This design was run with a modified .lib file in place of the original IHP SG13G2 PDK's. Gate delays, capacitances and power were changed (see the excerpt below), so these are not the results of the original IHP SG13G2. The PDK's .lef, .gds and wire RC files are unchanged.

===== src/rtl/mcb_read_feeder_pkg.sv =====
// Shared definitions for the MCB read feeder and its write-back counterpart.
package mcb_read_feeder_pkg;

    localparam logic [2:0] MCB_INSTR_READ     = 3'b001;
    localparam int         MCB_BURST_LEN_DEF  = 16;
    localparam int         MCB_FIFO_DEPTH_DEF = 64;

    typedef enum logic [1:0] {
        ST_IDLE  = 2'd0,
        ST_ISSUE = 2'd1,
        ST_GAP   = 2'd2,
        ST_DONE  = 2'd3
    } feeder_state_e;

    // One registered MCB command (burst length - 1, byte address)
    typedef struct packed {
        logic [5:0]  bl;
        logic [29:0] addr;
    } mcb_cmd_t;

    // Number of 32-bit MCB words needed to carry hw half-words
    function automatic logic [31:0] half_to_words(input logic [31:0] hw);
        return {1'b0, hw[31:1]} + {31'd0, hw[0]};
    endfunction

endpackage


===== src/rtl/mcb_read_feeder_word_unpacker.sv =====
// Splits each popped 32-bit MCB word into two 16-bit engine FIFO writes,
// low half first. An odd-length transfer keeps only the low half of its
// final word.
module word_unpacker (
    input  logic        clk,
    input  logic        rst_n,
    input  logic        load,
    input  logic [31:0] load_words,
    input  logic        load_odd,
    input  logic        active,
    input  logic        hw_nz,
    input  logic [31:0] mcb_rd_data,
    input  logic        mcb_rd_empty,
    input  logic        fifo_full,
    output logic        mcb_rd_en,
    output logic        fifo_wr_en,
    output logic [15:0] fifo_din
);

    logic [31:0] hold;
    logic [1:0]  hv;
    logic        lo_only;
    logic [31:0] pops_left;
    logic        odd;
    logic        final_odd;

    assign final_odd  = odd && (pops_left == 32'd1);
    assign fifo_wr_en = (hv != 2'd0) && !fifo_full && hw_nz;
    // Only pop while a transfer is running so stray data never moves after
    // reset or completion; refill in the same cycle the last half leaves.
    assign mcb_rd_en  = active && !mcb_rd_empty &&
                        ((hv == 2'd0) || ((hv == 2'd1) && fifo_wr_en));
    assign fifo_din   = ((hv == 2'd2) || lo_only) ? hold[15:0] : hold[31:16];

    // Hold register: load on pop, count down one half per write
    always_ff @(posedge clk or negedge rst_n) begin
        if (!rst_n) begin
            hold      <= '0;
            hv        <= 2'd0;
            lo_only   <= 1'b0;
            pops_left <= '0;
            odd       <= 1'b0;
        end else if (load) begin
            hv        <= 2'd0;
            lo_only   <= 1'b0;
            pops_left <= load_words;
            odd       <= load_odd;
        end else if (mcb_rd_en) begin
            hold    <= mcb_rd_data;
            hv      <= final_odd ? 2'd1 : 2'd2;
            lo_only <= final_odd;
            if (pops_left != 32'd0)
                pops_left <= pops_left - 32'd1;
        end else if (fifo_wr_en) begin
            hv <= hv - 2'd1;
        end
    end

endmodule


===== src/rtl/mcb_read_feeder.sv =====
// Fetches a block of half-words from DRAM over one MCB read port and
// streams it into the engine's 16-bit FIFO.
module mcb_read_feeder
    import mcb_read_feeder_pkg::*;
#(
    parameter int BURST_LEN      = MCB_BURST_LEN_DEF,
    parameter int MCB_FIFO_DEPTH = MCB_FIFO_DEPTH_DEF
) (
    input  logic        clk,
    input  logic        rst_n,
    input  logic        start,
    input  logic [29:0] base_addr,
    input  logic [31:0] total_words,
    input  logic        reads_en,
    output logic        done,
    output logic        cmd_en,
    output logic [2:0]  cmd_instr,
    output logic [5:0]  cmd_bl,
    output logic [29:0] cmd_byte_addr,
    input  logic        cmd_full,
    output logic        mcb_rd_en,
    input  logic [31:0] mcb_rd_data,
    input  logic        mcb_rd_empty,
    output logic [15:0] fifo_din,
    output logic        fifo_wr_en,
    input  logic        fifo_full
);

    localparam int OW = $clog2(MCB_FIFO_DEPTH + 1);

    feeder_state_e state_q, state_d;
    logic [29:0]   cur_addr;
    logic [31:0]   words_left;
    logic [31:0]   hw_left;
    logic [31:0]   bl_words;
    logic [OW-1:0] outstanding;
    mcb_cmd_t      cmd_q;
    logic          cmd_en_q;
    logic          issue;
    logic          room;
    logic          start_ok;
    logic          last_wr;
    logic          active;
    logic          hw_nz;
    logic [31:0]   start_words;

    assign cmd_instr     = MCB_INSTR_READ;
    assign cmd_en        = cmd_en_q;
    assign cmd_bl        = cmd_q.bl;
    assign cmd_byte_addr = cmd_q.addr;
    assign done          = (state_q == ST_DONE);

    assign active      = (state_q == ST_ISSUE) || (state_q == ST_GAP);
    assign hw_nz       = (hw_left != 32'd0);
    assign start_ok    = start && ((state_q == ST_IDLE) || (state_q == ST_DONE));
    assign last_wr     = fifo_wr_en && (hw_left == 32'd1);
    assign start_words = half_to_words(total_words);

    // Burst size and read-FIFO headroom for the next command
    always_comb begin
        bl_words = (words_left < 32'(BURST_LEN)) ? words_left : 32'(BURST_LEN);
        room     = (32'(outstanding) + bl_words) <= 32'(MCB_FIFO_DEPTH);
    end

    // Command issuer state register
    always_ff @(posedge clk or negedge rst_n) begin
        if (!rst_n) state_q <= ST_IDLE;
        else        state_q <= state_d;
    end

    // Command issuer next state; GAP gives cmd_full a cycle to catch up
    always_comb begin
        state_d = state_q;
        issue   = 1'b0;
        unique case (state_q)
            ST_IDLE, ST_DONE: begin
                if (start)
                    state_d = (total_words == 32'd0) ? ST_DONE : ST_ISSUE;
            end
            ST_ISSUE: begin
                if (last_wr) begin
                    state_d = ST_DONE;
                end else if (reads_en && !cmd_full && (words_left != 32'd0) && room) begin
                    issue   = 1'b1;
                    state_d = ST_GAP;
                end
            end
            ST_GAP: begin
                if (last_wr)
                    state_d = ST_DONE;
                else if (words_left != 32'd0)
                    state_d = ST_ISSUE;
            end
            default: state_d = ST_IDLE;
        endcase
    end

    // Transfer bookkeeping and the registered MCB command
    always_ff @(posedge clk or negedge rst_n) begin
        if (!rst_n) begin
            cur_addr    <= '0;
            words_left  <= '0;
            hw_left     <= '0;
            outstanding <= '0;
            cmd_q       <= '0;
            cmd_en_q    <= 1'b0;
        end else begin
            cmd_en_q <= issue;
            if (start_ok) begin
                cur_addr   <= base_addr & 30'h3FFF_FFFC;
                words_left <= start_words;
                hw_left    <= total_words;
            end else begin
                if (issue) begin
                    cur_addr   <= cur_addr + 30'(bl_words << 2);
                    words_left <= words_left - bl_words;
                    cmd_q.bl   <= 6'(bl_words - 32'd1);
                    cmd_q.addr <= cur_addr;
                end
                if (fifo_wr_en)
                    hw_left <= hw_left - 32'd1;
            end
            outstanding <= OW'(32'(outstanding) + (issue ? bl_words : 32'd0)
                               - {31'd0, mcb_rd_en});
        end
    end

    word_unpacker u_unpack (
        .clk          (clk),
        .rst_n        (rst_n),
        .load         (start_ok),
        .load_words   (start_words),
        .load_odd     (total_words[0]),
        .active       (active),
        .hw_nz        (hw_nz),
        .mcb_rd_data  (mcb_rd_data),
        .mcb_rd_empty (mcb_rd_empty),
        .fifo_full    (fifo_full),
        .mcb_rd_en    (mcb_rd_en),
        .fifo_wr_en   (fifo_wr_en),
        .fifo_din     (fifo_din)
    );

endmodule

===== config.mk =====
export PLATFORM = ihp-sg13g2
export DESIGN_NAME = mcb_read_feeder
export DESIGN_NICKNAME = d
export VERILOG_FILES = /design/src/rtl/mcb_read_feeder_pkg.sv /design/src/rtl/mcb_read_feeder_word_unpacker.sv /design/src/rtl/mcb_read_feeder.sv
export SDC_FILE = /design/constraint.sdc
export NUM_CORES = 1
export LEC_CHECK = 0
export ABC_AREA = 1
export BUFFER_PORTS_ARGS = -buffer_cell sg13g2_buf_2
export CAP_MARGIN = 20
export CORE_ASPECT_RATIO = 0.9
export CORE_MARGIN = 20
export CORE_UTILIZATION = 42
export CTS_BUF_LIST = sg13g2_buf_4
export CTS_CLUSTER_DIAMETER = 60
export DETAILED_ROUTE_END_ITERATION = 8
export LIB_FILES = /design/modified/sg13g2_stdcell_typ_1p20V_25C.lib
export PLACE_DENSITY = 0.63
export SKIP_LAST_GASP = 1
export SYNTH_ARGS = -nofsm -noshare
export SYNTH_HDL_FRONTEND = slang
export SYNTH_SLANG_ARGS = --single-unit

===== constraint.sdc =====
create_clock -name clk -period 4.5 [get_ports clk]
set_clock_uncertainty 0.2 [all_clocks]
set_input_delay 0.675 -clock clk [delete_from_list [all_inputs] [get_ports clk]]
set_output_delay 0.675 -clock clk [all_outputs]
set_load 0.01 [all_outputs]

===== ihp-sg13g2_excerpts/config.mk =====
# Some lines of ihp-sg13g2/config.mk
# The design's config.mk overrides what is set with ?=.
export DONT_USE_CELLS += \
sg13g2_lgcp_1 \
sg13g2_sighold \
sg13g2_slgcp_1 \
sg13g2_dfrbp_2
export IO_PLACER_V ?= Metal2
export IO_PLACER_H ?= Metal3
export MIN_ROUTING_LAYER    ?= Metal2
export MAX_ROUTING_LAYER    ?= Metal5

===== ihp-sg13g2_excerpts/tech.lef =====
# Some lines of ihp-sg13g2/lef/sg13g2_tech.lef
LAYER Metal1
  TYPE ROUTING ;
  DIRECTION HORIZONTAL ;
  PITCH 0.42 ;
  WIDTH 0.16 ;
END Metal1
LAYER Metal2
  TYPE ROUTING ;
  DIRECTION VERTICAL ;
  PITCH 0.48 ;
  WIDTH 0.20 ;
END Metal2
LAYER Metal3
  TYPE ROUTING ;
  DIRECTION HORIZONTAL ;
  PITCH 0.42 ;
  WIDTH 0.20 ;
END Metal3
LAYER Metal4
  TYPE ROUTING ;
  DIRECTION VERTICAL ;
  PITCH 0.48 ;
  WIDTH 0.20 ;
END Metal4
LAYER Metal5
  TYPE ROUTING ;
  DIRECTION HORIZONTAL ;
  PITCH 0.42 ;
  WIDTH 0.20 ;
END Metal5
# Some lines of ihp-sg13g2/lef/sg13g2_stdcell.lef
SITE CoreSite
  CLASS CORE ;
  SIZE 0.48 BY 3.78 ;
END CoreSite

===== ihp-sg13g2_excerpts/setRC.tcl =====
# Some lines of ihp-sg13g2/setRC.tcl
# Resistance in kohm and capacitance in pF, per um of wire. Final timing uses extracted values instead.
set_layer_rc -layer Metal2 -resistance 2.53519E-03 -capacitance 1.69121E-04
set_layer_rc -layer Metal3 -resistance 1.54329E-03 -capacitance 1.82832E-04
set_layer_rc -layer Metal4 -resistance 6.31424E-04 -capacitance 1.66454E-04
set_layer_rc -layer Metal5 -resistance 6.84051E-04 -capacitance 8.57431E-05
set_wire_rc -signal -resistance 2.07259E-03 -capacitance 1.73072E-04
set_wire_rc -clock -resistance 2.48603E-03 -capacitance 1.44812E-04

===== ihp-sg13g2_excerpts/modified/cells.lib =====
/* modified .lib: these are not the original PDK's values */
/* Excerpt of the modified library that the flow read. It holds, for a selection of cell families,
   the type with the most instances after synthesis (run 1). It also covers part of the worst setup
   path after synthesis (run 1). Some of that path's arcs have their delay table, with only the
   index points near the path's slews and loads. Where several tables fit an arc's edges, the
   slowest sets its delay; tables that set no delay on this path are left out. Further tables are
   examples, with their first few index points only. Other cells, attributes and tables are omitted.
   */
/* /design/modified/sg13g2_stdcell_typ_1p20V_25C.lib (modified) */
library (sg13g2_stdcell_typ_1p20V_25C) {
  delay_model : table_lookup;
  capacitive_load_unit (1,pf);
  leakage_power_unit : "1pW";
  time_unit : "1ns";
  voltage_unit : "1V";
  nom_voltage : 1.2;
  power_lut_template (POWER_7x7ds1) {
    variable_1 : input_transition_time;
    variable_2 : total_output_net_capacitance;
  }
  lu_table_template (TIMING_DELAY_7x7ds1) {
    variable_1 : input_net_transition;
    variable_2 : total_output_net_capacitance;
  }
  power_lut_template (passive_POWER_7x1ds1) {
    variable_1 : input_transition_time;
  }
  cell (sg13g2_a21oi_1) {
    area : 9.072;
    cell_leakage_power : 67.5414;
    pin (Y) {
      direction : "output";
      function : "!((A1*A2)+B1)";
      max_capacitance : 0.3;
      timing () {
        related_pin : "A1";
        timing_sense : negative_unate;
        timing_type : combinational;
        cell_rise (TIMING_DELAY_7x7ds1) {
          index_1 ("0.0186, 0.0966, 0.174");
          index_2 ("0.001, 0.0234, 0.039");
          values ( \
            "0.068958, 0.262693, 0.395042", \
            "0.106792, 0.310408, 0.44338", \
            "0.127503, 0.350524, 0.485188" \
          );
        }
      }
    }
    pin (A1) {
      direction : "input";
      capacitance : 0.00325503;
    }
    pin (A2) {
      direction : "input";
      capacitance : 0.00329345;
    }
    pin (B1) {
      direction : "input";
      capacitance : 0.00310855;
    }
  }
  cell (sg13g2_and2_1) {
    area : 9.072;
    cell_leakage_power : 145.867;
    pin (X) {
      direction : "output";
      function : "(A*B)";
      max_capacitance : 0.3;
    }
    pin (A) {
      direction : "input";
      capacitance : 0.00320363;
    }
    pin (B) {
      direction : "input";
      capacitance : 0.00319551;
    }
  }
  cell (sg13g2_and2_2) {
    area : 10.8864;
    pin (X) {
      direction : "output";
      function : "(A*B)";
      max_capacitance : 0.6;
      timing () {
        related_pin : "A";
        timing_sense : positive_unate;
        timing_type : combinational;
        cell_rise (TIMING_DELAY_7x7ds1) {
          index_1 ("0.0966, 0.174, 0.3294");
          index_2 ("0.001, 0.0468");
          values ( \
            "0.104229, 0.173457", \
            "0.127131, 0.198034", \
            "0.160555, 0.234837" \
          );
        }
      }
    }
    pin (A) {
      direction : "input";
      capacitance : 0.00319869;
    }
    pin (B) {
      direction : "input";
      capacitance : 0.00321706;
    }
  }
  cell (sg13g2_buf_1) {
    area : 7.2576;
    cell_leakage_power : 80.5314;
    pin (X) {
      direction : "output";
      function : "A";
      max_capacitance : 0.3;
      timing () {
        related_pin : "A";
        timing_sense : positive_unate;
        timing_type : combinational;
        cell_rise (TIMING_DELAY_7x7ds1) {
          index_1 ("0.0186, 0.0966, 0.174");
          index_2 ("0.001, 0.0234, 0.039");
          values ( \
            "0.0656052, 0.152216, 0.209736", \
            "0.109526, 0.196981, 0.254595", \
            "0.137, 0.225428, 0.282933" \
          );
        }
      }
    }
    pin (A) {
      direction : "input";
      capacitance : 0.00307821;
    }
  }
  cell (sg13g2_dfrbpq_1) {
    area : 48.9888;
    cell_leakage_power : 362.466;
    pin (Q) {
      direction : "output";
      function : "IQ";
      max_capacitance : 0.3;
      timing () {
        related_pin : "CLK";
        timing_sense : non_unate;
        timing_type : rising_edge;
        cell_rise (TIMING_DELAY_7x7ds1) {
          index_1 ("0.0186, 0.0966, 0.174");
          index_2 ("0.001, 0.0234");
          values ( \
            "0.154749, 0.21934", \
            "0.191944, 0.257105", \
            "0.217356, 0.282398" \
          );
        }
      }
    }
    pin (CLK) {
      direction : "input";
      capacitance : 0.00293586;
      internal_power () {
        rise_power (passive_POWER_7x1ds1) {
          index_1 ("0.0186, 0.0966, 0.174");
          values ( \
            "0.00938978, 0.00906142, 0.00908386" \
          );
        }
      }
    }
    pin (D) {
      direction : "input";
      capacitance : 0.0015048;
    }
    pin (RESET_B) {
      direction : "input";
      capacitance : 0.00539186;
    }
    ff (IQ,IQN) {
      clear : "RESET_B'";
      clocked_on : "CLK";
      next_state : "D";
    }
  }
  cell (sg13g2_inv_1) {
    area : 5.4432;
    cell_leakage_power : 35.2818;
    pin (Y) {
      direction : "output";
      function : "!(A)";
      max_capacitance : 0.3;
    }
    pin (A) {
      direction : "input";
      capacitance : 0.00389973;
    }
  }
  cell (sg13g2_inv_2) {
    area : 7.2576;
    pin (Y) {
      direction : "output";
      function : "!(A)";
      max_capacitance : 0.6;
      timing () {
        related_pin : "A";
        timing_sense : negative_unate;
        timing_type : combinational;
        cell_fall (TIMING_DELAY_7x7ds1) {
          index_1 ("0.0186, 0.0966, 0.174");
          index_2 ("0.001, 0.0468, 0.078");
          values ( \
            "0.0169567, 0.0702336, 0.104033", \
            "0.0335337, 0.114904, 0.151939", \
            "0.042103, 0.148166, 0.1917" \
          );
        }
      }
    }
    pin (A) {
      direction : "input";
      capacitance : 0.00771784;
    }
  }
  cell (sg13g2_mux2_1) {
    area : 18.144;
    cell_leakage_power : 157.657;
    pin (X) {
      direction : "output";
      function : "(!S*A0)+(S*A1)";
      max_capacitance : 0.3;
      timing () {
        related_pin : "A0";
        timing_sense : positive_unate;
        timing_type : combinational;
        cell_rise (TIMING_DELAY_7x7ds1) {
          index_1 ("0.0186, 0.0966");
          index_2 ("0.001, 0.0234");
          values ( \
            "0.0769849, 0.1458", \
            "0.111591, 0.18073" \
          );
        }
      }
    }
    pin (A0) {
      direction : "input";
      capacitance : 0.00311422;
    }
    pin (A1) {
      direction : "input";
      capacitance : 0.00323076;
    }
    pin (S) {
      direction : "input";
      capacitance : 0.00565635;
    }
  }
  cell (sg13g2_nand2_1) {
    area : 7.2576;
    cell_leakage_power : 85.3079;
    pin (Y) {
      direction : "output";
      function : "!(A*B)";
      max_capacitance : 0.3;
    }
    pin (A) {
      direction : "input";
      capacitance : 0.00430004;
    }
    pin (B) {
      direction : "input";
      capacitance : 0.0044374;
    }
  }
  cell (sg13g2_nand3_1) {
    area : 9.072;
    pin (Y) {
      direction : "output";
      function : "!(A*B*C)";
      max_capacitance : 0.3;
      timing () {
        related_pin : "A";
        timing_sense : negative_unate;
        timing_type : combinational;
        cell_fall (TIMING_DELAY_7x7ds1) {
          index_1 ("0.0966, 0.174, 0.3294");
          index_2 ("0.001, 0.0234, 0.039");
          values ( \
            "0.090941, 0.284376, 0.406983", \
            "0.112179, 0.330551, 0.455584", \
            "0.141671, 0.407681, 0.545122" \
          );
        }
      }
    }
    pin (A) {
      direction : "input";
      capacitance : 0.00429086;
    }
    pin (B) {
      direction : "input";
      capacitance : 0.00448414;
    }
    pin (C) {
      direction : "input";
      capacitance : 0.00443896;
    }
  }
  cell (sg13g2_nor2_1) {
    area : 7.2576;
    cell_leakage_power : 64.6803;
    pin (Y) {
      direction : "output";
      function : "!(A+B)";
      max_capacitance : 0.3;
      timing () {
        related_pin : "B";
        timing_sense : negative_unate;
        timing_type : combinational;
        cell_rise (TIMING_DELAY_7x7ds1) {
          index_1 ("0.0186, 0.0966");
          index_2 ("0.001, 0.0234");
          values ( \
            "0.0354437, 0.167884", \
            "0.0583183, 0.203188" \
          );
        }
      }
      internal_power () {
        related_pin : "B";
        rise_power (POWER_7x7ds1) {
          index_1 ("0.0186, 0.0966, 0.174");
          index_2 ("0.001, 0.0234, 0.039");
          values ( \
            "0.0019538, 0.00231924, 0.00232143", \
            "0.00188083, 0.00209769, 0.00212875", \
            "0.00201561, 0.00207834, 0.00209499" \
          );
        }
      }
    }
    pin (A) {
      direction : "input";
      capacitance : 0.00343597;
    }
    pin (B) {
      direction : "input";
      capacitance : 0.00329854;
    }
  }
  cell (sg13g2_o21ai_1) {
    area : 9.072;
    cell_leakage_power : 108.91;
    pin (Y) {
      direction : "output";
      function : "!((A1+A2)*B1)";
      max_capacitance : 0.3;
      timing () {
        related_pin : "A1";
        timing_sense : negative_unate;
        timing_type : combinational;
        cell_rise (TIMING_DELAY_7x7ds1) {
          index_1 ("0.0186, 0.0966, 0.174");
          index_2 ("0.001, 0.0234, 0.039");
          values ( \
            "0.0601573, 0.201264, 0.297886", \
            "0.0858135, 0.230429, 0.327305", \
            "0.102496, 0.255389, 0.352619" \
          );
        }
      }
      internal_power () {
        related_pin : "B1";
        rise_power (POWER_7x7ds1) {
          index_1 ("0.0186, 0.0966, 0.174");
          index_2 ("0.001, 0.0234, 0.039");
          values ( \
            "0.00150174, 0.00195714, 0.00195038", \
            "0.00136574, 0.00174785, 0.0017824", \
            "0.00149723, 0.00161957, 0.00174049" \
          );
        }
      }
    }
    pin (A1) {
      direction : "input";
      capacitance : 0.00367499;
    }
    pin (A2) {
      direction : "input";
      capacitance : 0.00364125;
    }
    pin (B1) {
      direction : "input";
      capacitance : 0.0034985;
    }
  }
  cell (sg13g2_or4_1) {
    area : 14.5152;
    cell_leakage_power : 105.493;
    pin (X) {
      direction : "output";
      function : "(A+B+C+D)";
      max_capacitance : 0.3;
      timing () {
        related_pin : "A";
        timing_sense : positive_unate;
        timing_type : combinational;
        cell_rise (TIMING_DELAY_7x7ds1) {
          index_1 ("0.0186, 0.0966");
          index_2 ("0.001, 0.0234");
          values ( \
            "0.104703, 0.212646", \
            "0.171477, 0.279183" \
          );
        }
      }
    }
    pin (A) {
      direction : "input";
      capacitance : 0.00300191;
    }
    pin (B) {
      direction : "input";
      capacitance : 0.00289669;
    }
    pin (C) {
      direction : "input";
      capacitance : 0.00285869;
    }
    pin (D) {
      direction : "input";
      capacitance : 0.00276346;
    }
  }
  cell (sg13g2_tiehi) {
    area : 7.2576;
    cell_leakage_power : 40.0656;
    pin (L_HI) {
      direction : "output";
      function : "1";
    }
  }
  cell (sg13g2_xnor2_1) {
    area : 14.5152;
    cell_leakage_power : 220.087;
    pin (Y) {
      direction : "output";
      function : "!(A^B)";
      max_capacitance : 0.3;
      timing () {
        related_pin : "B";
        timing_sense : positive_unate;
        timing_type : combinational;
        when : "A";
        cell_fall (TIMING_DELAY_7x7ds1) {
          index_1 ("0.0186, 0.0966, 0.174");
          index_2 ("0.001, 0.0234");
          values ( \
            "0.0604295, 0.13708", \
            "0.0873247, 0.166002", \
            "0.104788, 0.184437" \
          );
        }
      }
    }
    pin (A) {
      direction : "input";
      capacitance : 0.00607153;
    }
    pin (B) {
      direction : "input";
      capacitance : 0.00549537;
    }
  }
}

The following results are with the modified .lib, not the original.
# The excerpt's cells in the synthesized netlist (run 1)
[synth_cell_usage]
columns = ["lib_cell", "count", "total_area_um2"]
rows = [
  ["dfrbpq_1", 203, 9944.7],
  ["nor2_1", 189, 1371.7],
  ["inv_1", 174, 947.1],
  ["o21ai_1", 171, 1551.3],
  ["nand2_1", 101, 733.0],
  ["a21oi_1", 88, 798.3],
  ["xnor2_1", 63, 914.5],
  ["mux2_1", 56, 1016.1],
  ["buf_1", 55, 399.2],
  ["nand3_1", 24, 217.7],
  ["and2_1", 11, 99.8],
  ["inv_2", 5, 36.3],
  ["and2_2", 3, 32.7],
  ["or4_1", 1, 14.5],
  ["tiehi", 1, 7.3],
  ["other types (20)", 273, 3119.3],
  ["total", 1418, 21203.4],
]

# Slew, load and delay along the worst setup path after synthesis (run 1)
# No wires, ideal clock.
[synth_launch]
kind = "in2reg"
port_arrival_ns = 0.6750
[synth_arcs]
columns = ["lib_cell", "arc", "edges", "input_transition_ns", "load_cap_pF", "arc_delay_ns", "t_out_ns"]
rows = [
  ["nand2_2", "B to Y", "rise to fall", 0.0000, 0.0132, 0.0700, 0.7450],
  ["nor3_2", "C to Y", "fall to rise", 0.0631, 0.0099, 0.1007, 0.8457],
  ["and2_2", "A to X", "rise to rise", 0.1038, 0.0152, 0.1279, 0.9736],
  ["nand2_2", "A to Y", "rise to fall", 0.0451, 0.0132, 0.0831, 1.0567],
  ["nor3_2", "C to Y", "fall to rise", 0.0720, 0.0104, 0.1058, 1.1625],
  ["and2_2", "A to X", "rise to rise", 0.1080, 0.0153, 0.1292, 1.2918],
  ["nand2_2", "A to Y", "rise to fall", 0.0453, 0.0100, 0.0735, 1.3652],
  ["nor2_2", "B to Y", "fall to rise", 0.0607, 0.0157, 0.0917, 1.4570],
  ["nand2_2", "A to Y", "rise to fall", 0.0874, 0.0100, 0.0911, 1.5481],
  ["nor2_2", "B to Y", "fall to rise", 0.0700, 0.0153, 0.0936, 1.6417],
  ["nand2_2", "A to Y", "rise to fall", 0.0869, 0.0100, 0.0909, 1.7326],
  ["nor2_2", "B to Y", "fall to rise", 0.0699, 0.0153, 0.0936, 1.8262],
  ["(+4 left out)", "n/a", "n/a", "n/a", "n/a", "n/a", "n/a"],
  ["nand2_2", "A to Y", "rise to fall", 0.0759, 0.0168, 0.1087, 2.3080],
  ["nor3_2", "C to Y", "fall to rise", 0.0912, 0.0104, 0.1118, 2.4198],
  ["and2_2", "A to X", "rise to rise", 0.1106, 0.0183, 0.1347, 2.5545],
  ["inv_2", "A to Y", "rise to fall", 0.0504, 0.0061, 0.0309, 2.5854],
  ["nor3_2", "C to Y", "fall to rise", 0.0207, 0.0117, 0.0955, 2.6808],
  ["nand3_1", "A to Y", "rise to fall", 0.1092, 0.0116, 0.1876, 2.8685],
  ["nor3_2", "C to Y", "fall to rise", 0.1682, 0.0157, 0.1561, 3.0246],
  ["nand2_2", "A to Y", "rise to fall", 0.1512, 0.0141, 0.1264, 3.1510],
  ["xnor2_1", "B to Y", "fall to fall", 0.0978, 0.0062, 0.1058, 3.2568],
  ["nor2_2", "B to Y", "fall to rise", 0.0504, 0.0068, 0.0584, 3.3152],
  ["nor2_1", "B to Y", "rise to fall", 0.0527, 0.0032, 0.0374, 3.3526],
  ["nor2_1", "B to Y", "fall to rise", 0.0319, 0.0015, 0.0423, 3.3949],
]
[synth_capture]
arrival_time_ns = 3.3949
required_ns = 4.1807
slack_ns = 0.7857

The following results are with the modified .lib, not the original.
==> results.tsv, run 1 <==
metric	value	unit
status	finished clean	
ir_worst_vdd	5.07	mV
hold_viol_final	0	
clock.fmax	245	MHz
synth_xor_area_share	5.82	%
layout.cells.most_common_list	dfrbpq_1 (203), nor2_1 (189), inv_1 (175)	
routed_wl	45900	um
maxCapViolCount	0	
path_buf_inv	7	
antenna_cells	0	
slew_violations	0	
relSlewSlack	73.1	%
synth_mux_area_share	4.79	%
cp_slowest_cell	nor2_1	
die_w	277	um
gp_congestion	0.524	
portBuffers	152	
wl_metal4	935	um
ios	160	
leakagePower	1190	nW
cts_buffers	39	
p_per_area	296	nW/um^2
antenna_found_initial	0	
grt_max_degree	9	
routed-via-count	10300	
firstDrtPassIters	4	
clk_path_buf_depth	3	
synthCells	1418	
yosysSeqAreaShare	46.9	%
hp-class	in2reg	
row_count	55	
rsz0062_at_grt	no	
fill_cells	2960	
vias_per_cell	6.12	
layout_commonest_cell	dfrbpq_1	
cp_data_required_time	4.75	ns
clkTransAtPathRegs	0.07	ns
cp_common_cell	nor2_1	
drive_gt1_share	16.9	%
die_y	253	um
nWellTaps	0	
cp-end-kind	flop	
nNetsFinal	1765	
core-area	49200	um^2
placed_area	22900	um^2
yosysTopAreaCellShare	46.9	%
setup_violations	0	
initial_core_util	43.1	%
cts_root_buffer	buf_4	
layout_setup_ws	0.414	ns
tightest_slew	0.674	ns
cp-start-kind	flop	
grt_remaining_overflow	0	
drv_fanout	0	
critical-path-top-delay-family	simple AND/OR/NAND/NOR gates	
place_inst	1623	
synth_comb_area_leader	simple AND/OR/NAND/NOR gates	
synthSimpleGateAreaFrac	20.9	%
period_needed	4.09	ns
synth_largest_area_cell	dfrbpq_1	
cts_tree	done	
metal3_wirelength	20400	um
wl_per_cell	27.3	um
drc_errors	0	
syn_area	21200	um^2
grt.total_usage	8.47	%
post-cts-setup-buffer-count	0	
finish.utilization	48.1	%
grt_pass1_wl	71000	um
crit_fanout	8	
ys_ff_latch	203	
fin_cells	1678	
insertion_delay	0.57	ns
cpPeakStageDelay	0.30	ns
syn2layout_area_growth	11.6	%
power.total	7.00	mW
grt_pass1_vias	10400	
hold_slack	0.114	ns
ys_warn_count	1	
final_antenna_net_count	0	
clock_sinks	203	
synth.avg_cell_area	15.0	um^2
netlist_top_cells_area	dfrbpq_1 (47%), o21ai_1 (7.3%), nor2_1 (6.5%), mux2_1 (4.8%), inv_1 (4.5%)	
critPathKind	reg2reg	
hold_buffers	0	
final_area	23700	um^2
cts_htree_levels	3	
ctsResizeCount	0	
synth-compound-area-share	14.2	%
dp_slack	0.247	ns
dieArea	70100	um^2
tns	0	ns
cp_data_arrival_time	4.34	ns
drt_iter0_markers	508	
ys_types	35	
fin_crit_sh	90.8	%
metal2_length	24600	um
dp_hpwl	36900	um
[power by group]
group | internal, mW | switching, mW
logic | 1.08 | 1.52
registers | 3.05 | 0.438
clock network | 0.422 | 0.484
[area by class of cell]
class / count / area (um^2) / share of cell area, %
clock inverter: 6 / 52.6 / 0.222
clock buffer: 49 / 711 / 3.01
sequential: 203 / 9940 / 42.0
tie: 5 / 36.3 / 0.153
multi-input combinational: 969 / 9700 / 41.0
inverter: 181 / 1010 / 4.25
timing repair buffer: 265 / 2200 / 9.32
[state kept, by name, indices dropped and copies added, names as in the netlist]
name                cells
cmd_en                  1
u_unpack.lo_only        1
cmd_byte_addr          28
u_unpack.hv             2
words_left             32
cur_addr               28
state_q                 2
cmd_bl                  5
u_unpack.odd            1
outstanding             7
u_unpack.pops_left     32
u_unpack.hold          32
hw_left                32
[synth_stat cells, drive strengths merged]
master and count:
a21o 4, a21oi 88, a221oi 12, a22oi 40, and2 14, buf 63, dfrbpq 203, inv 181
mux2 56, nand2 122, nand2b 10, nand3 24, nand3b 2, nand4 7, nor2 210, nor2b 24
nor3 74, nor4 25, o21ai 171, or4 1, tiehi 1, tielo 1, xnor2 63, xor2 22
[final timing paths]
kind / startpoint / endpoint / slack [ns] / cells after the start
max: hw_left[1] / outstanding[6] / 0.41 / 30
min: mcb_rd_data[31] / u_unpack.hold[31] / 0.11 / 2
max reg2reg: hw_left[1] / outstanding[6] / 0.41 / 30
min reg2reg: u_unpack.odd / u_unpack.odd / 0.11 / 2
max in group asynchronous: rst_n / u_unpack.hold[17] / 2.52 / 5
min in group asynchronous: rst_n / cmd_en / 0.23 / 1
[cell families after synthesis]
logic type,Yosys count
flops,203
buf+inv,244
simple gates,513
mux,56
compound gates,315
xor+xnor,85
other cells,2
[routing by layer]
metal | up-vias | track usage [%] | part of all wire, %
Metal3 | 170 | 13.5 | 44
Metal2 | 4732 | 21.1 | 54
Metal4 | 0 | 0.116 | 2.0
Metal1 | 5369 | - | -
Metal5 | - | 0 | 0
No activity file was read; power rests on OpenSTA's default activity.
==> run 2, diff against run 1 <==
RECOVER_POWER = 25   (was not set)
REMOVE_ABC_BUFFERS = 1   (was not set)
The following results are with the modified .lib, not the original.
==> results.tsv, run 2 (synthesized netlist as in run 1, its figures left out) <==
metric	value	unit	change
ios	160		unchanged
hold_viol_final	0		unchanged
cp_data_arrival_time	4.30	ns	-0.04 ns
routed-via-count	10200		-1.1%
grt_pass1_wl	68600	um	-3.3%
metal3_wirelength	20900	um	+2.6%
wl_metal4	638	um	-32%
dp_hpwl	35100	um	-4.9%
dp_slack	0.147	ns	-0.0999 ns
sw_frac_of_total	34.7	%	-0.23 points
cp-start-kind	flop		
cts_htree_levels	3		unchanged
hold_buffers	0		unchanged
p_per_area	294	nW/um^2	-0.73%
wl_per_cell	26.1	um	-4.4%
cp_data_required_time	4.73	ns	-0.02 ns
die_y	253	um	unchanged
p_switching	2.41	mW	-1.4%
rsz0062_at_grt	no		
die_w	277	um	unchanged
slew_violations	0		unchanged
comb_power_share	37.2	%	about the same
drv_fanout	0		unchanged
drive_gt1_share	16.6	%	-0.27 points
placed_area	22900	um^2	+0.16%
critPathKind	reg2reg		
nNetsFinal	1770		+0.28%
metal2_length	22400	um	-8.9%
hp-class	reg2reg		
core-area	49200	um^2	unchanged
portBuffers	152		unchanged
antenna_cells	0		unchanged
relSlewSlack	75.2	%	+2.1 points
period_needed	4.07	ns	-0.0150 ns
nWellTaps	0		unchanged
vias_per_cell	6.04		-1.3%
clk_path_buf_depth	3		unchanged
ir_worst_vdd	9.14	mV	+80%
hold_slack	0.104	ns	-0.00957 ns
clkTransAtPathRegs	0.08	ns	about the same
cts_buffers	39		unchanged
cp-end-kind	flop		
crit_fanout	7		-1
final_area	23700	um^2	about the same
initial_core_util	43.1	%	unchanged
insertion_delay	0.56	ns	about the same
clock_sinks	203		unchanged
grt_max_degree	9		unchanged
final_antenna_net_count	0		unchanged
layout.cells.most_common_list	dfrbpq_1 (203), nor2_1 (188), inv_1 (177)		
setup_violations	0		unchanged
cts_tree	done		
post-cts-setup-buffer-count	0		unchanged
fin_crit_sh	90.5	%	-0.33 points
row_count	55		unchanged
layout_setup_ws	0.429	ns	+0.0150 ns
grt.total_usage	8.10	%	-0.37 points
clock.fmax	246	MHz	+0.37%
layout_commonest_cell	dfrbpq_1		
firstDrtPassIters	5		+1
tns	0	ns	unchanged
leakagePower	1190	nW	+0.18%
syn2layout_area_growth	11.5	%	about the same
drt_iter0_markers	505		-0.59%
gp_congestion	0.542		+3.5%
cts_root_buffer	buf_4		
drc_errors	0		unchanged
cellInternalPower	4.54	mW	-0.39%
tightest_slew	0.622	ns	-0.0526 ns
grt_pass1_vias	10500		+0.48%
status	finished clean		
pwr-share-clk	12.6	%	-0.4 points
grt_remaining_overflow	0		unchanged
ctsResizeCount	0		unchanged
maxCapViolCount	0		unchanged
power_frac_seq	50.2	%	+0.3 points
routed_wl	43900	um	-4.3%
antenna_found_initial	0		unchanged
dieArea	70100	um^2	unchanged
==> run 2: cell count changes in the layout (fill, tap and decap cells not counted), sizes merged <==
cell | previous run | this run
buf | 314 | 317
==> run 2: critical path, stage by stage (launching register included) <==
cell and delay (ns):
dfrbpq_1 0.22, nor2_1 0.12, nand2_1 0.10, nor2_1 0.19, nand2_2 0.17, nor2_2 0.23, inv_2 0.11, nor2_2 0.15
xnor2_1 0.14, and2_1 0.11, nor2b_2 0.04, nor2b_2 0.06, nor2b_2 0.05, nor2b_2 0.06, o21ai_1 0.14, nor4_2 0.23
nand2_2 0.16, nor4_2 0.25, nand2_2 0.17, nor4_2 0.25, nand2_2 0.19, nor2_2 0.19, nand2_2 0.15, nor3_2 0.10
xnor2_1 0.07, o21ai_1 0.07
==> run 2: final cells by class <==
cell class | instances | area [um^2]
multi-input combinational | 969 | 9700
tie | 5 | 36.3
inverter | 181 | 1010
timing repair buffer | 270 | 2240
fill | 2932 | 25500
clock buffer | 47 | 682
clock inverter | 6 | 41.7
sequential | 203 | 9940
==> run 2: power groups by stage <==
| stage | sequential, mW | clock [mW] | combinational, mW |
|---|---|---|---|
| 3_5_place_dp | 3.53 | 0 | 2.58 |
| 3_3_place_gp | 3.50 | 0 | 2.53 |
| 4_1_cts | 3.48 | 0.888 | 2.60 |
| 5_1_grt | 3.55 | 0.956 | 2.89 |
| 6_report | 3.49 | 0.874 | 2.59 |
| 2_1_floorplan | 3.45 | 0 | 1.88 |
==> run 2: final timing paths <==
check / from / to / slack [ns] / depth (start not counted)
max in group asynchronous: rst_n / cmd_byte_addr[11] / 2.57 / 4
min in group asynchronous: rst_n / outstanding[5] / 0.44 / 1
max reg2reg: words_left[9] / cur_addr[27] / 0.43 / 25
min: cmd_bl[5] / cmd_bl[5] / 0.10 / 1
max: words_left[9] / cur_addr[27] / 0.43 / 25
min reg2reg: cmd_bl[5] / cmd_bl[5] / 0.10 / 1
==> run 2: per-layer routing <==
metal	track usage (%)	up-vias	part of all wire, %
Metal3	14.0	134	48
Metal4	0	0	1.5
Metal1	-	5387	-
Metal2	18.9	4633	51
Metal5	0	-	0
==> run 2: through the flow <==
step	util [%]	std cells	total power [mW]
global placement	46.6	1628	6.04
finish	48.1	1681	6.95
CTS	48.1	1681	6.97
detailed placement	46.6	1628	6.11
global route	48.1	1681	7.40
floorplan	-	1358	5.32
==> run 3, diff against run 2 <==
BUFFER_PORTS_ARGS = not set   (was -buffer_cell sg13g2_buf_2)
DONT_BUFFER_PORTS = 1   (was not set)
PLACE_DENSITY = 0.59   (was 0.63)
The following results are with the modified .lib, not the original.
==> results.tsv, run 3 (synthesized netlist as in run 1, its figures left out) <==
metric	value	unit	change
ios	160		unchanged
multi_input_area	9710	um^2	about the same
cp_data_arrival_time	4.29	ns	about the same
ir_worst_vdd	9.51	mV	+4.0%
routed_wl	43400	um	-1.2%
grt_max_degree	204		+195
critPathKind	reg2reg		
wl_metal4	673	um	+5.5%
layout.area.seq	9940	um^2	unchanged
dp_slack	0.302	ns	+0.156 ns
grt_pass1_vias	9782		-6.4%
dieArea	70100	um^2	unchanged
layout_setup_ws	0.444	ns	+0.0153 ns
grt_remaining_overflow	0		unchanged
final_antenna_net_count	0		unchanged
cp.depth	25		unchanged
vias_per_cell	6.27		+3.7%
power.total	6.78	mW	-2.5%
fin_crit_sh	90.1	%	-0.34 points
cts_root_buffer	buf_4		
drive_gt1_share	8.72	%	-7.9 points
reg2reg_depth	25		unchanged
metal3_wirelength	20800	um	-0.60%
period_needed	4.06	ns	-0.0153 ns
rsz0062_at_grt	no		
hold_viol_final	0		unchanged
status	finished clean		
slew_violations	0		unchanged
gp_congestion	0.526		-2.9%
cp-start-kind	flop		
fill_cells	2904		-0.95%
layout_commonest_cell	dfrbpq_1		
maxCapViolCount	0		unchanged
initial_core_util	43.1	%	unchanged
metal2_length	21900	um	-1.9%
grt_pass1_wl	65800	um	-4.1%
drt_iter0_markers	533		+5.5%
die_w	277	um	unchanged
hp-start	total_words[15]		
cp_slowest_cell	nor4_2		
syn2layout_area_growth	7.04	%	
drc_errors	0		unchanged
antenna_cells	0		unchanged
tightest_slew	0.559	ns	-0.0625 ns
row_count	55		unchanged
min_delay_path_depth	2		+1
insertion_delay	0.57	ns	about the same
grt.total_usage	7.85	%	-0.26 points
hp-class	in2reg		
firstDrtPassIters	5		unchanged
nWellTaps	0		unchanged
portBuffers	0		-100%
nNetsFinal	1621		-8.4%
leakagePower	1240	nW	+3.6%
cts_buffers	40		+2.6%
layout.cells.most_common_list	dfrbpq_1 (203), nor2_1 (188), inv_1 (178)		
crit_fanout	6		-1
cp_data_required_time	4.73	ns	about the same
cp-startpoint	words_left[13]		
clk_path_buf_depth	3		unchanged
cts_tree	done		
critical-path-top-delay-family	simple AND/OR/NAND/NOR gates		
fin_cells	1536		-8.6%
place_inst	1439		-12%
antenna_found_initial	0		unchanged
cp-end-kind	flop		
path_buf_inv	1		unchanged
clkTransAtPathRegs	0.08	ns	about the same
regToRegStartpoint	words_left[13]		
clock.fmax	247	MHz	+0.38%
core-area	49200	um^2	unchanged
cp_common_cell	nand2_2		
cpPeakStageDelay	0.26	ns	about the same
die_y	253	um	unchanged
p_per_area	299	nW/um^2	+1.6%
drv_fanout	0		unchanged
wl_per_cell	28.2	um	+8.1%
post-cts-setup-buffer-count	0		unchanged
cts_htree_levels	3		unchanged
setup_violations	0		unchanged
clock_sinks	203		unchanged
routed-via-count	9626		-5.2%
relSlewSlack	77.7	%	+2.5 points
dp_hpwl	32500	um	-7.4%
[run 3: cell types whose count changed in the layout (fill, tap and decap cells not counted)]
cell	previous run	this run
inv_2	7	8
inv_4	3	6
dlygate4sd3_1	0	39
inv_1	177	178
buf_1	116	77
nor3_2	14	15
buf_2	154	4
nor3_1	60	59
[run 3: final cells by class]
cell class | instances | share of cell area [%]
timing repair buffer | 120 | 5.43
tie | 5 | 0.160
clock buffer | 47 | 3.01
sequential | 203 | 43.8
inverter | 181 | 4.43
multi-input combinational | 969 | 42.8
clock inverter | 11 | 0.384
[run 3: final timing paths]
check,endpoint,slack (ns)
min,hw_left[15],0.04
max reg2reg,cur_addr[29],0.44
min in group asynchronous,cmd_byte_addr[4],0.07
min reg2reg,outstanding[0],0.11
max,cur_addr[29],0.44
max in group asynchronous,hw_left[0],3.79
[run 3: repair_timing]
action	4_1_cts	5_1_grt
endpoints found under the setup margin	0	21
hold buffers	1	38
resized for setup	0	3
endpoints found under the hold margin	1	38
[run 3: per-stage QoR]
step / hold WS [ns] / utilization (%) / setup TNS, ns / instance area [um^2]
2_1_floorplan: 0.0765 / - / -187.88 / 20700
3_3_place_gp: 0.0906 / 43.3 / 0 / 21300
3_5_place_dp: 0.0940 / 43.3 / 0 / 21300
4_1_cts: 0.000202 / 44.8 / 0 / 22100
5_1_grt: 0.000849 / 46.1 / 0 / 22700
6_report: 0.0400 / 46.1 / 0 / 22700
[run 3: per-layer routing]
layer | GRT usage [%] | vias up | part of all wire, %
Metal1 | - | 5074 | -
Metal2 | 17.9 | 4449 | 51
Metal3 | 13.9 | 103 | 48
Metal4 | 0.00608 | 0 | 1.6
Metal5 | 0 | - | 0
[run 3: power by group]
group / switching [mW] / internal (mW)
clock: 0.504 / 0.412
sequential: 0.472 / 3.05
combinational: 1.38 / 0.954
